## src/rtl/turn_signal_ctrl_pkg.sv

```systemverilog
// Shared car definitions for the turn-signal controller: mode encodings,
// FSM state encoding and small lamp-decode helpers.
package turn_signal_ctrl_pkg;

    // Driver-selected operating mode. Only MODE_OFF changes behaviour here;
    // the three active modes blink identically.
    localparam logic [1:0] MODE_OFF    = 2'b00;
    localparam logic [1:0] MODE_MANUAL = 2'b01;
    localparam logic [1:0] MODE_SEMI   = 2'b10;
    localparam logic [1:0] MODE_AUTO   = 2'b11;

    typedef enum logic [1:0] {
        IDLE   = 2'b00,
        LEFT   = 2'b01,
        RIGHT  = 2'b10,
        HAZARD = 2'b11
    } state_t;

    // True when the left lamp belongs to the blinking set in state s.
    function automatic logic drives_left(input state_t s);
        return (s == LEFT) || (s == HAZARD);
    endfunction

    // True when the right lamp belongs to the blinking set in state s.
    function automatic logic drives_right(input state_t s);
        return (s == RIGHT) || (s == HAZARD);
    endfunction

endpackage

```

## src/rtl/turn_signal_ctrl_blink_timer.sv

```systemverilog
// Half-period timer: counts 0..HALF_PERIOD-1, toggles phase on every wrap.
// clear forces counter=0 and phase=1 so a newly entered state starts lit.
// fall is a registered pulse, high in the first cycle of each off half.
// last flags the terminal count, i.e. phase toggles at the coming edge
// unless clear is asserted.
module blink_timer #(
    parameter int HALF_PERIOD = 50_000_000
) (
    input  logic clk,
    input  logic rst_n,
    input  logic clear,
    output logic phase,
    output logic fall,
    output logic last
);

    localparam int CW = (HALF_PERIOD > 2) ? $clog2(HALF_PERIOD) : 1;
    localparam logic [CW-1:0] LAST_CNT = CW'(HALF_PERIOD - 1);

    logic [CW-1:0] cnt;

    assign last = (cnt == LAST_CNT);

    // Counter, phase and fall pulse; clear has priority over the wrap.
    always_ff @(posedge clk or negedge rst_n) begin
        if (!rst_n) begin
            cnt   <= '0;
            phase <= 1'b0;
            fall  <= 1'b0;
        end else if (clear) begin
            cnt   <= '0;
            phase <= 1'b1;
            fall  <= 1'b0;
        end else if (last) begin
            cnt   <= '0;
            phase <= ~phase;
            fall  <= phase;
        end else begin
            cnt   <= cnt + 1'b1;
            fall  <= 1'b0;
        end
    end

endmodule

```

## src/rtl/turn_signal_ctrl.sv

```systemverilog
// Turn-signal / hazard controller. One FSM (IDLE, LEFT, RIGHT, HAZARD)
// drives a shared blink timer; every state entry restarts the blink with
// the lamp lit. LEFT/RIGHT honour a comfort-flash minimum and leave only
// at the end of an off half, so the lamp is dark on exit.
// Lamp outputs and busy are registered from the next state and next phase
// so they line up with the state register cycle for cycle.
module turn_signal_ctrl
    import turn_signal_ctrl_pkg::*;
#(
    parameter int HALF_PERIOD     = 50_000_000,
    parameter int COMFORT_FLASHES = 3
) (
    input  logic       clk,
    input  logic       rst_n,
    input  logic [1:0] mode,
    input  logic       turn_left,
    input  logic       turn_right,
    input  logic       hazard,
    output logic       left_light,
    output logic       right_light,
    output logic       busy
);

    localparam int FW = $clog2(COMFORT_FLASHES + 1);
    localparam logic [FW-1:0] FLASH_MAX = FW'(COMFORT_FLASHES);

    state_t        state;
    state_t        state_nxt;
    logic [FW-1:0] flash_cnt;
    logic          phase;
    logic          fall;
    logic          last;
    logic          entry;
    logic          clear;
    logic          phase_nxt;
    logic          comfort_done;

    blink_timer #(
        .HALF_PERIOD (HALF_PERIOD)
    ) u_timer (
        .clk   (clk),
        .rst_n (rst_n),
        .clear (clear),
        .phase (phase),
        .fall  (fall),
        .last  (last)
    );

    // Minimum flashes done and the current off half ends at this edge.
    assign comfort_done = (flash_cnt == FLASH_MAX) && !phase && last;

    // Next-state decode: power-off first, then hazard / both-turns, then
    // single requests with the comfort rule for LEFT/RIGHT exit.
    always_comb begin
        state_nxt = state;
        if (mode == MODE_OFF) begin
            state_nxt = IDLE;
        end else if (hazard || (turn_left && turn_right)) begin
            state_nxt = HAZARD;
        end else begin
            case (state)
                IDLE: begin
                    if (turn_left)       state_nxt = LEFT;
                    else if (turn_right) state_nxt = RIGHT;
                end
                LEFT: begin
                    if (turn_right)                    state_nxt = RIGHT;
                    else if (!turn_left && comfort_done) state_nxt = IDLE;
                end
                RIGHT: begin
                    if (turn_left)                      state_nxt = LEFT;
                    else if (!turn_right && comfort_done) state_nxt = IDLE;
                end
                HAZARD: begin
                    if (turn_left)       state_nxt = LEFT;
                    else if (turn_right) state_nxt = RIGHT;
                    else                 state_nxt = IDLE;
                end
                default: state_nxt = IDLE;
            endcase
        end
    end

    // Timer restart on entry into a blinking state; held cleared in IDLE.
    always_comb begin
        entry     = (state_nxt != state) && (state_nxt != IDLE);
        clear     = entry || (state_nxt == IDLE);
        phase_nxt = clear ? 1'b1 : (last ? ~phase : phase);
    end

    // FSM state, saturating flash counter and registered lamp/busy outputs.
    always_ff @(posedge clk or negedge rst_n) begin
        if (!rst_n) begin
            state       <= IDLE;
            flash_cnt   <= '0;
            left_light  <= 1'b0;
            right_light <= 1'b0;
            busy        <= 1'b0;
        end else begin
            state <= state_nxt;
            if (clear) begin
                flash_cnt <= '0;
            end else if (fall && (flash_cnt != FLASH_MAX)) begin
                flash_cnt <= flash_cnt + 1'b1;
            end
            left_light  <= phase_nxt && drives_left(state_nxt);
            right_light <= phase_nxt && drives_right(state_nxt);
            busy        <= (state_nxt != IDLE);
        end
    end

endmodule

```

## config.mk

```make
export PLATFORM = asap7
export DESIGN_NAME = turn_signal_ctrl
export DESIGN_NICKNAME = d
export VERILOG_FILES = /design/src/rtl/turn_signal_ctrl_pkg.sv /design/src/rtl/turn_signal_ctrl_blink_timer.sv /design/src/rtl/turn_signal_ctrl.sv
export SDC_FILE = /design/constraint.sdc
export NUM_CORES = 1
export LEC_CHECK = 0
export ABC_AREA = 1
export BUFFER_PORTS_ARGS = -buffer_cell BUFx2_ASAP7_75t_R
export CORE_ASPECT_RATIO = 1.1
export CORE_UTILIZATION = 56
export CORNER = TC
export DETAILED_ROUTE_END_ITERATION = 16
export PLACE_DENSITY_LB_ADDON = 0.12
export SYNTH_ARGS = -nofsm -noshare
export SYNTH_HDL_FRONTEND = slang
export SYNTH_SLANG_ARGS = --single-unit
```

## constraint.sdc

```tcl
# times in ps, capacitances in fF
create_clock -name clk -period 329 [get_ports clk]
set_clock_uncertainty 20 [all_clocks]
set_input_delay 32.9 -clock clk [delete_from_list [all_inputs] [get_ports clk]]
set_output_delay 32.9 -clock clk [all_outputs]
set_load 5 [all_outputs]
```

After elaboration in Yosys (flattened, before gate mapping) --
Index checks and enable logic that the tools add are counted.
Operators by class: muxes and demuxes 19, add/subtract/negate cells 2, bitwise gates (word level) 1, reduce and logical (&&, ||, !) cells 21, equality and inequality tests 10
Operators by type and width (number):
- $mux 26 | 2
- $add 26x1->26 const B | 1
- $eq 26x26->1 const B | 1
- $mux 2 | 12
- $eq 2x2->1 const B | 5
- $logic_and 1x1->1 | 9
- $pmux 2 s4 | 1
- $logic_not 2->1 | 3
- $eq 2x1->1 const B | 2
- $logic_or 1x1->1 | 4
- $mux 1 | 4
- $reduce_bool 2->1 | 2
- $logic_not 1->1 | 3
- $add 2x1->2 const B | 1
- $ne 2x2->1 | 1
- $ne 2x2->1 const B | 1
- $not 1->1 | 1
Word-level totals: bits in registers 35, word-level logic and storage cells 61, output and inout bits 3, input port bits 7

Longest topological paths before layout --
Gate-level depths: netlist of the first run.
depth in word-level cells 14, gate-level depth with buffers 13, depth with buffers taken out 12

Cells and area by module --
Synthesis of the first run repeated with hierarchy kept, for this count alone.
Unflattened totals: cell total of the unflattened synthesis 285, area total of the unflattened synthesis 37.602 um^2
By module, submodules not included:
- blink_timer | instances 1, area each 31.041 um^2, cells an instance 235, sequential area each 10.614 um^2
- turn_signal_ctrl | instances 1, area each 6.561 um^2, cells an instance 50, sequential area each 2.654 um^2

Least setup slack after synthesis of the first run --
OpenSTA, ideal clock, no wires.
path kind reg2reg, start point reg u_timer.cnt[0], end point reg u_timer.cnt[12], slack -31.1 ps, clock period less this slack 360.1 ps, cell stages (with the launch flop) 13, buffers on the path 2, setup time 28.1 ps, data required time 280.9 ps, arrival 312.0 ps, cells stage by stage DFFASRHQNx1 -> NOR2x2 -> NAND3x2 -> INVx1 -> NAND2x1 -> NOR3x1 -> OAI21x1 -> NAND3x1 -> NAND2x1 -> OAI21x1 -> BUFx6f -> BUFx12f -> NOR3x2
On the way: word-level cells in the longest chain between the ends 12, elaborated cells on any way between the ends 19, classes of those cells add/sub (1); eq/ne (2); mux (9); reduce/logical (7)
Ends and longest elaborated chain:
- from (decl) | RTL line turn_signal_ctrl_blink_timer.sv:20 | logic [CW-1:0] cnt;
- from (signal assigned) | RTL line turn_signal_ctrl_blink_timer.sv:39 | cnt <= cnt + 1'b1;
- $eq 26x26->1 | RTL line turn_signal_ctrl_blink_timer.sv:22 | assign last = (cnt == LAST_CNT);
- $logic_and 1x1->1 | RTL line turn_signal_ctrl.sv:50 | assign comfort_done = (flash_cnt == FLASH_MAX) && !phase && last;
- $logic_and 1x1->1, on equally long branches | RTL line turn_signal_ctrl.sv:72, turn_signal_ctrl.sv:68
- $mux 2, on equally long branches | RTL line turn_signal_ctrl.sv:72, turn_signal_ctrl.sv:68
- $mux 2, on equally long branches | RTL line turn_signal_ctrl.sv:71, turn_signal_ctrl.sv:67
- $pmux 2 s4 | RTL line turn_signal_ctrl.sv:61 | case (state)
- $mux 2 | RTL line turn_signal_ctrl.sv:58 | end else if (hazard || (turn_left && turn_right)) begin
- $mux 2 | RTL line turn_signal_ctrl.sv:56 | if (mode == MODE_OFF) begin
- $ne 2x2->1 or $reduce_bool 2->1 (tied branches) | RTL line turn_signal_ctrl.sv:86 | entry = (state_nxt != state) && (state_nxt != IDLE);
- $logic_and 1x1->1 | RTL line turn_signal_ctrl.sv:86
- $logic_or 1x1->1 | RTL line turn_signal_ctrl.sv:87 | clear = entry || (state_nxt == IDLE);
- $mux 26 * | RTL line turn_signal_ctrl_blink_timer.sv:30 | end else if (clear) begin
Mark *: on every way between the ends. The rest lies on a longest branch, timed or not. A chain may end at the register's enable or synchronous reset.

Final worst setup path of the first run --
start point reg u_timer.cnt[24], end point reg u_timer.cnt[7]
On the way: word-level cells in the longest chain between the ends 12, elaborated cells on any way between the ends 18, classes of those cells eq/ne (2); mux (9); reduce/logical (7)
Ends and longest elaborated chain (RTL line):
- $eq 26x26->1 * | turn_signal_ctrl_blink_timer.sv:22
- $logic_and 1x1->1 | turn_signal_ctrl.sv:50
- $logic_and 1x1->1, on equally long branches | turn_signal_ctrl.sv:72, turn_signal_ctrl.sv:68
- $mux 2, on equally long branches | turn_signal_ctrl.sv:72, turn_signal_ctrl.sv:68
- $mux 2, on equally long branches | turn_signal_ctrl.sv:71, turn_signal_ctrl.sv:67
- $pmux 2 s4 | turn_signal_ctrl.sv:61
- $mux 2 | turn_signal_ctrl.sv:58
- $mux 2 | turn_signal_ctrl.sv:56
- $ne 2x2->1 or $reduce_bool 2->1 (tied branches) | turn_signal_ctrl.sv:86
- $logic_and 1x1->1 | turn_signal_ctrl.sv:86
- $logic_or 1x1->1 | turn_signal_ctrl.sv:87
- $mux 26 * | turn_signal_ctrl_blink_timer.sv:30
Marks and branches as above.

==> impl_metrics.ini, run 1 <==
[outcome]
status = complete, but fails checks
violations = negative hold slack, negative setup slack

[sta]
setup_viol = 30
rsz0062_at_grt = true
report.final.hold_viol_count = 1
slew_headroom = 0.537
slew_viol_final = 0
tightest_slew_ps = 148
timing.final.ws_setup_ps = -17.2
max_freq_ghz = 2.89
hold_ws_ps = -0.162
period_minus_slack_ps = 346
post-route-period-util = 1.05

[synthesis]
synth_warnings = 1
ys_seq_area_frac = 0.363
synth-async-reset-ratio = 1.00
syn_inst = 241
synth_area_um2 = 36.6
synth_top_cell_area_share = 0.363
ys_types = 28
synth_xor_area_frac = 0.0702
synthSimpleGateAreaFrac = 0.433
netlist_top_cells_area = DFFASRHQNx1, NOR3x2, NOR2x1, NAND2x1, XOR2x2
syn_area_per_cell_um2 = 0.152
synthFlopType = DFFASRHQNx1
synth_compound_area_frac = 0.0586
synth-seq-cells = 35
yosys.area_share.adder = 0
yosysTopAreaCell = DFFASRHQNx1
synth_comb_area_leader = simple AND/OR/NAND/NOR gates

[placed_design]
dpl.cell_count = 398
place_hpwl_um = 436
gp_congestion = 0.555
dp_slack_ps = -20.4
io_buffer_count = 9

[worst_setup_path]
start_kind = flop
critPathCaptureType = flop
cp.arrival_ps = 359
path_class = flop to flop
cp_max_fo = 9
crit_required_ps = 342

[pwr]
ir_worst_vdd_v = 0.00127
power.density_nw_per_um2 = 4130
power.leakage_nw = 37.0

[floorplan]
fp-row-count = 31
core_area_um2 = 64.2
fp.dieH_um = 10.5
die_area_um2 = 102
ioPinCount = 10
floorplan.initialDensity = 0.570
die-width_um = 9.70

[routing]
wl_um = 528
drt_iter0_markers = 23
firstDrtPassIters = 2
postRouteAntennaNets = 0
route.detailed.drc = 0
wl_per_cell_um = 1.28
via_per_inst = 5.24
vias = 2155

[clock_network]
clockBufferDepth = 2
cts_tree = built
h-tree-depth = 2
clock_latency_ps = 51
cts_num_sinks = 35
cts.clk_slew.worst_paths_ps = 33
cts_root_buffer = BUFx2
numCtsBuffers = 5

[final_layout]
antenna_cells = 0
stdcell_count = 411
fill_cells = 371
drive_above_1_share = 0.404
syn_to_final_growth_pct = 26.4
nets = 355
seq_area_um2 = 13.3
multi_input_area_um2 = 20.8

[min_path]
hold_class = input port to asynchronous set/reset pin

[global_route]
grt_usage = 0.0717
grt_pass1_wl_um = 971
grt_start_max_net_pins = 36
overflow = 0
grt_pass1_vias = 2219

[job]
drv_cap = 0
==> cells in the final DEF, fill, tap and decap left out, drive strengths merged <==
| cell | n |
|---|---|
| BUF | 78 |
| NOR3 | 23 |
| OA21 | 1 |
| AND5 | 1 |
| OR3 | 1 |
| XOR2 | 12 |
| INV | 42 |
| AO21 | 2 |
| XNOR2 | 4 |
| AND2 | 11 |
| NAND2 | 24 |
| OR4 | 1 |
| AOI21 | 6 |
| DFFASRHQN | 35 |
| TIEHI | 35 |
| AND3 | 8 |
| AND4 | 3 |
| NOR2 | 45 |
| NAND3 | 7 |
| OAI21 | 10 |
==> worst paths after layout <==
path                                 start              end  slack (ps)  cells after the start
setup / recovery           u_timer.cnt[24]   u_timer.cnt[7]         -17                     12
hold / removal                       rst_n  u_timer.cnt[13]        -0.2                      2
setup reg to reg           u_timer.cnt[24]   u_timer.cnt[7]         -17                     12
hold reg to reg               u_timer.fall     flash_cnt[0]          52                      2
max in group asynchronous            rst_n   u_timer.cnt[8]         257                      2
min in group clk                    hazard         state[1]           5                      4
==> power by group <==
group / total [W] / internal [W] / leakage, nW / switching (W)
clock network: 0.0000740 / 0.0000341 / 0.784 / 0.0000399
logic: 0.0000384 / 0.0000114 / 31.0 / 0.0000270
registers: 0.0000783 / 0.0000768 / 5.23 / 0.00000147
==> area by class of cell <==
type                            instances  area share
Sequential cell                        35       0.287
Clock buffer                            8      0.0155
Tie cell                               35      0.0331
Inverter                               42      0.0432
Tap cell                               62      0.0391
Multi-Input combinational cell        159       0.450
Timing Repair Buffer                   70       0.132
==> sequential cells by signal, summed over array words and instances (netlist names) <==
name and flops:
state 2, u_timer.fall 1, busy 1, flash_cnt 2, u_timer.cnt 26, u_timer.phase 1, left_light 1, right_light 1
==> per-layer routing <==
layer  GRT usage  share of wire  vias up  routed length, um
M1             -              -      908                  -
M4        0.0184          0.047        7                 25
M3         0.159           0.54       54                284
M2         0.156           0.40     1186                213
M5        0.0124         0.0095        0                  5
M6             0              0        0                  0
M7             0              0        -                  0
==> synth_stat cells (2+ instances only) <==
cell type     n
INVx2         2
INVx1        39
AOI21x1       6
NOR3x2       15
NOR3x1        8
NOR2x2        8
BUFx12f       2
XNOR2x2       4
AND4x1        2
NOR2x1       37
AO21x1        2
NAND3x1       5
AND2x2       11
OAI21x1      10
XOR2x2       12
AND3x1        8
DFFASRHQNx1  35
NAND2x1      24
NAND3x2       2
==> worst max-delay path, cell delays in order (launching register included) <==
cell,delay (ps)
DFFASRHQNx1,73
INVx1,21
NOR2x1,14
NAND2x1,21
NOR2x1,14
NAND2x1,18
NOR3x1,16
OAI21x1,17
NAND3x1,12
NAND2x1,17
OAI21x1,26
BUFx6f,38
NOR3x2,14
==> cell families after synthesis <==
logic type                count (synthesis)
AOI/OAI and AO/OA                        19
xor gates and xnor gates                 16
buffers and inverters                    46
DFF                                      35
other                                     1
and+or+nand+nor                         124
==> metrics by stage <==
stage | area [um2] | utilization | power (W) | hold WS, ps | TNS [ps]
5_1_grt | 46.2 | 0.720 | 0.000198 | 2.16 | -933
3_5_place_dp | 44.9 | 0.700 | 0.000119 | 45.0 | -427
2_1_floorplan | 38.1 | - | 0.000112 | -8.26 | -474
3_3_place_gp | 44.9 | 0.700 | 0.000119 | 45.2 | -374
6_report | 46.2 | 0.720 | 0.000191 | -0.162 | -362
4_1_cts | 46.0 | 0.717 | 0.000193 | 1.39 | -446
==> repair_timing <==
item / 4_1_cts / 5_1_grt
hold buffers: 3 / 0
setup buffers: 2 / 0
hold endpoints to repair: 36 / 0
pin swaps: 4 / 5
endpoints found under the setup margin: 32 / 32
gates resized for setup: 0 / 3
(Power assumes the default switching activity.)
==> inputs of run 2 (changes only) <==
Settings changed: PLACE_DENSITY set to 0.84, PLACE_DENSITY_LB_ADDON 0.12 to not set, SETUP_SLACK_MARGIN set to 10.0.
==> impl_metrics.ini, run 2 (synthesized netlist as in run 1, its figures left out) <==
[outcome]
status = complete, but fails checks
violations = negative setup slack

[final_layout]
nets = 370
final_common_cell = BUFx3
final_util = 0.741
drive_above_1_share = 0.424
top_register = u_timer.cnt
syn_to_final_growth_pct = 30.0
reg_top3 = u_timer.cnt: 26 flops, flash_cnt: 2 flops, state: 2 flops
seq_area_um2 = 13.3
multi_input_area_um2 = 20.7
fill_cells = 315
final_cell_mix = BUFx3, INVx1, DFFASRHQNx1, TIEHIx1, NOR2x1
largest_register_ffs = 26
antenna_cells = 0

[pwr]
power.leakage_nw = 39.7
ir_worst_vdd_v = 0.00180
power.density_nw_per_um2 = 4190

[worst_setup_path]
cp_max_fo = 9
cp.arrival_ps = 363
rr_worst_depth = 11
start_kind = flop
critPathCaptureType = flop
rr_endpoint = u_timer.cnt[19]
r2r-start = u_timer.cnt[22]
crit_required_ps = 343
path_class = flop to flop
r2r_slack_ps = -20

[placed_design]
gp_congestion = 0.542
dp_slack_ps = -16.9
io_buffer_count = 9
place_hpwl_um = 437

[floorplan]
die_area_um2 = 102
die-width_um = 9.70
fp.dieH_um = 10.5
floorplan.initialDensity = 0.570
core_area_um2 = 64.2
fp-row-count = 31
ioPinCount = 10

[clock_network]
clockBufferDepth = 2
cts.clk_slew.worst_paths_ps = 31
h-tree-depth = 2
cts_num_sinks = 35
cts_root_buffer = BUFx2
cts_tree = built
clock_latency_ps = 52
numCtsBuffers = 5

[routing]
vias = 2364
wl_m2_um = 225
wl_um = 587
wl_per_cell_um = 1.38
firstDrtPassIters = 3
route.m4.wl_um = 23
drt_iter0_markers = 28
postRouteAntennaNets = 0
dr_wl_m3_um = 324
via_per_inst = 5.56
top_layer_used = M5
route.detailed.drc = 0

[sta]
report.final.hold_viol_count = 0
period_minus_slack_ps = 349
tightest_slew_ps = 141
post-route-period-util = 1.06
max_freq_ghz = 2.86
rsz0062_at_grt = true
tns_ps = -424
slew_headroom = 0.560
slew_viol_final = 0
timing.final.ws_setup_ps = -20.4
setup_viol = 29

[min_path]
hold_class = input port to asynchronous set/reset pin

[global_route]
grt_pass1_wl_um = 994
grt_pass1_vias = 2320
overflow = 0
grt_start_max_net_pins = 33
grt_usage = 0.0747

[job]
drv_cap = 0
[run 2: cell types whose count changed in the layout (fill, tap and decap cells not counted), sizes merged]
| cell | change |
|---|---|
| BUF | +14 |
[run 2: area by class of cell]
type | count | share of cell area
multi-input combinational | 159 | 0.436
sequential | 35 | 0.279
timing repair buffer | 85 | 0.157
inverter | 42 | 0.0420
tap | 62 | 0.0380
tie | 35 | 0.0322
clock buffer | 7 | 0.0156
[run 2: per-layer routing]
| layer | track usage | up-vias |
|---|---|---|
| M4 | 0.0141 | 17 |
| M7 | 0 | - |
| M5 | 0.0203 | 0 |
| M2 | 0.158 | 1341 |
| M6 | 0 | 0 |
| M1 | - | 937 |
| M3 | 0.168 | 69 |
[run 2: worst max-delay path by stage]
stage,startpoint,end,slack (ps),cells past startpoint
after global placement,u_timer.cnt[22],u_timer.cnt[15],-14,11
final,u_timer.cnt[22],u_timer.cnt[19],-20,11
after floorplan,u_timer.cnt[0],u_timer.cnt[12],-27,12
after detailed placement,u_timer.cnt[22],u_timer.cnt[15],-17,11
after CTS,u_timer.cnt[11],u_timer.cnt[25],-14,12
after global routing,u_timer.cnt[21],u_timer.cnt[1],-33,11
[run 2: worst max-delay path, stage by stage, from the launching register on]
cell and delay (ps):
DFFASRHQNx1 67, NOR2x1 21, NAND2x1 26, NOR2x1 23, NAND2x1 21, NOR3x1 20
OAI21x1 17, NAND3x1 12, NAND2x1 18, OAI21x1 27, BUFx6f 37, NOR2x1 17
[run 2: stage by stage]
| step | instances | cell area (um2) | power (W) | hold slack, ps |
|---|---|---|---|---|
| 2_1_floorplan | 275 | 38.1 | 0.000112 | -8.26 |
| 3_3_place_gp | 396 | 44.7 | 0.000119 | 45.6 |
| 3_5_place_dp | 396 | 44.7 | 0.000119 | 44.7 |
| 4_1_cts | 421 | 47.1 | 0.000201 | 10.7 |
| 5_1_grt | 425 | 47.5 | 0.000206 | 10.7 |
| 6_report | 425 | 47.5 | 0.000199 | 10.6 |
[run 2: where the power goes]
group	total (W)	internal, W	switching, W
Clock	0.0000792	0.0000383	0.0000409
Combinational	0.0000417	0.0000136	0.0000281
Sequential	0.0000785	0.0000768	0.00000165
[run 2: timing repair]
item,in CTS,in global routing
hold endpoints to repair,36,0
setup buffers,12,4
pin swaps,12,6
hold buffers,5,0
resized for setup,6,1
endpoints found under the setup margin,32,32
gates cloned,1,0
==> inputs of run 3 (changes only) <==
Clock period 329 ps to 290 ps, I/O delays scaled along.
==> impl_metrics.ini, run 3 (synthesized netlist as in run 1, its figures left out) <==
[global_route]
grt_usage = 0.0744
grt_start_max_net_pins = 36
overflow = 0
grt_pass1_vias = 2348
grt_pass1_wl_um = 998

[sta]
post-route-period-util = 1.19
slew_headroom = 0.531
timing.final.ws_setup_ps = -55.4
slew_viol_final = 0
tightest_slew_ps = 150
max_freq_ghz = 2.90
report.final.hold_viol_count = 0
rsz0062_at_grt = true
tns_ps = -1597
setup_viol = 32
period_minus_slack_ps = 345

[routing]
vias = 2281
drt_iter0_markers = 38
route.detailed.drc = 0
firstDrtPassIters = 3
postRouteAntennaNets = 0
wl_um = 573
via_per_inst = 5.44
wl_per_cell_um = 1.37

[outcome]
violations = negative setup slack
status = complete, but fails checks

[clock_network]
cts_tree = built
numCtsBuffers = 5
h-tree-depth = 2
cts_num_sinks = 35
cts_root_buffer = BUFx2
clockBufferDepth = 2
cts.clk_slew.worst_paths_ps = 33
clock_latency_ps = 53

[floorplan]
die_area_um2 = 102
fp.dieH_um = 10.5
floorplan.initialDensity = 0.570
core_area_um2 = 64.2
ioPinCount = 10
fp-row-count = 31
die-width_um = 9.70

[worst_setup_path]
critPathSlowestCell = DFFASRHQNx1
cp_slowest_stage_delay_ps = 76
cp.arrival_ps = 362
path_class = flop to flop
critPathCaptureType = flop
path_cells = INVx2, NAND2x1, NOR2x1, BUFx3, NAND3x1, NOR3x1, AOI21x1, OAI21x1, NOR2x1, OAI21x1, BUFx10, NOR3x2
cp_max_fo = 15
critical_path.top_delay_family = simple AND/OR/NAND/NOR gates
crit_required_ps = 306
path_buf_inv = 3
start_kind = flop
rr_worst_depth = 12
cp_num_cells = 12

[job]
drv_cap = 0

[pwr]
p_int_w = 0.000147
power.leakage_nw = 38.6
power.density_nw_per_um2 = 4870
pwr-share-seq = 0.389
p_switching_w = 0.0000819
clockPowerShare = 0.410
swShare = 0.358
combPwrFrac = 0.201
ir_worst_vdd_v = 0.00209

[final_layout]
largest_register_ffs = 26
final_cell_mix = BUFx3, NOR2x1, INVx1, DFFASRHQNx1, TIEHIx1
antenna_cells = 0
final_util = 0.732
reg_top3 = u_timer.cnt: 26 flops, flash_cnt: 2 flops, state: 2 flops
top_register = u_timer.cnt
syn_to_final_growth_pct = 28.5
drive_above_1_share = 0.415
final_common_cell = BUFx3
nets = 363

[min_path]
hold_class = input port to flop
hold_depth = 5

[placed_design]
gp_congestion = 0.538
place_hpwl_um = 452
io_buffer_count = 9
dp_slack_ps = -52.8
-- run 3: per-layer routing --
metal / wire length [um] / up-vias / global-route usage
M1: - / 925 / -
M3: 327 / 62 / 0.173
M7: 0 / - / 0
M2: 206 / 1278 / 0.151
M6: 0 / 0 / 0
M4: 24 / 16 / 0.0117
M5: 15 / 0 / 0.0220
-- run 3: final timing paths --
| check | end | slack (ps) | start |
|---|---|---|---|
| setup / recovery | u_timer.cnt[14] | -55 | u_timer.cnt[6] |
| hold / removal | busy | 8 | mode[1] |
| setup reg to reg | u_timer.cnt[14] | -55 | u_timer.cnt[6] |
| hold reg to reg | flash_cnt[0] | 55 | u_timer.fall |
| max in group asynchronous | u_timer.cnt[6] | 206 | rst_n |
| min in group asynchronous | u_timer.cnt[23] | 9 | rst_n |
-- run 3: final cells by class --
cell class | instances | area (um2)
multi-input combinational | 159 | 20.6
clock inverter | 1 | 0.0729
tie | 35 | 1.53
clock buffer | 7 | 0.744
timing repair buffer | 78 | 6.95
inverter | 42 | 2.01
fill | 295 | 17.2
tap | 62 | 1.81
sequential | 35 | 13.3
-- run 3: repair_timing --
item,4_1_cts,5_1_grt
endpoints found under the hold margin,35,0
setup buffers,4,5
setup endpoints to repair,34,35
pin swaps,7,2
hold buffers,2,0
gates resized for setup,3,0
-- run 3: per-stage QoR --
stage	std cells	instance area (um2)	total power (W)	hold WS, ps
2_1_floorplan	275	38.1	0.000127	-12.2
3_3_place_gp	400	45.2	0.000137	41.3
3_5_place_dp	400	45.2	0.000137	41.6
4_1_cts	414	46.6	0.000230	6.60
5_1_grt	419	47.0	0.000237	9.15
6_report	419	47.0	0.000229	8.27
-- run 3: worst min-delay path: stages --
cell and delay, ps:
BUFx2 15, NOR2x1 19, NOR2x1 20, INVx2 9, NAND2x1 8
-- run 3: power by group through the flow --
stage	Combinational [W]	Sequential, W	Clock [W]
2_1_floorplan	0.0000354	0.0000920	0
3_3_place_gp	0.0000448	0.0000919	0
3_5_place_dp	0.0000451	0.0000921	0
4_1_cts	0.0000462	0.0000889	0.0000947
5_1_grt	0.0000485	0.0000890	0.0000993
6_report	0.0000460	0.0000889	0.0000939
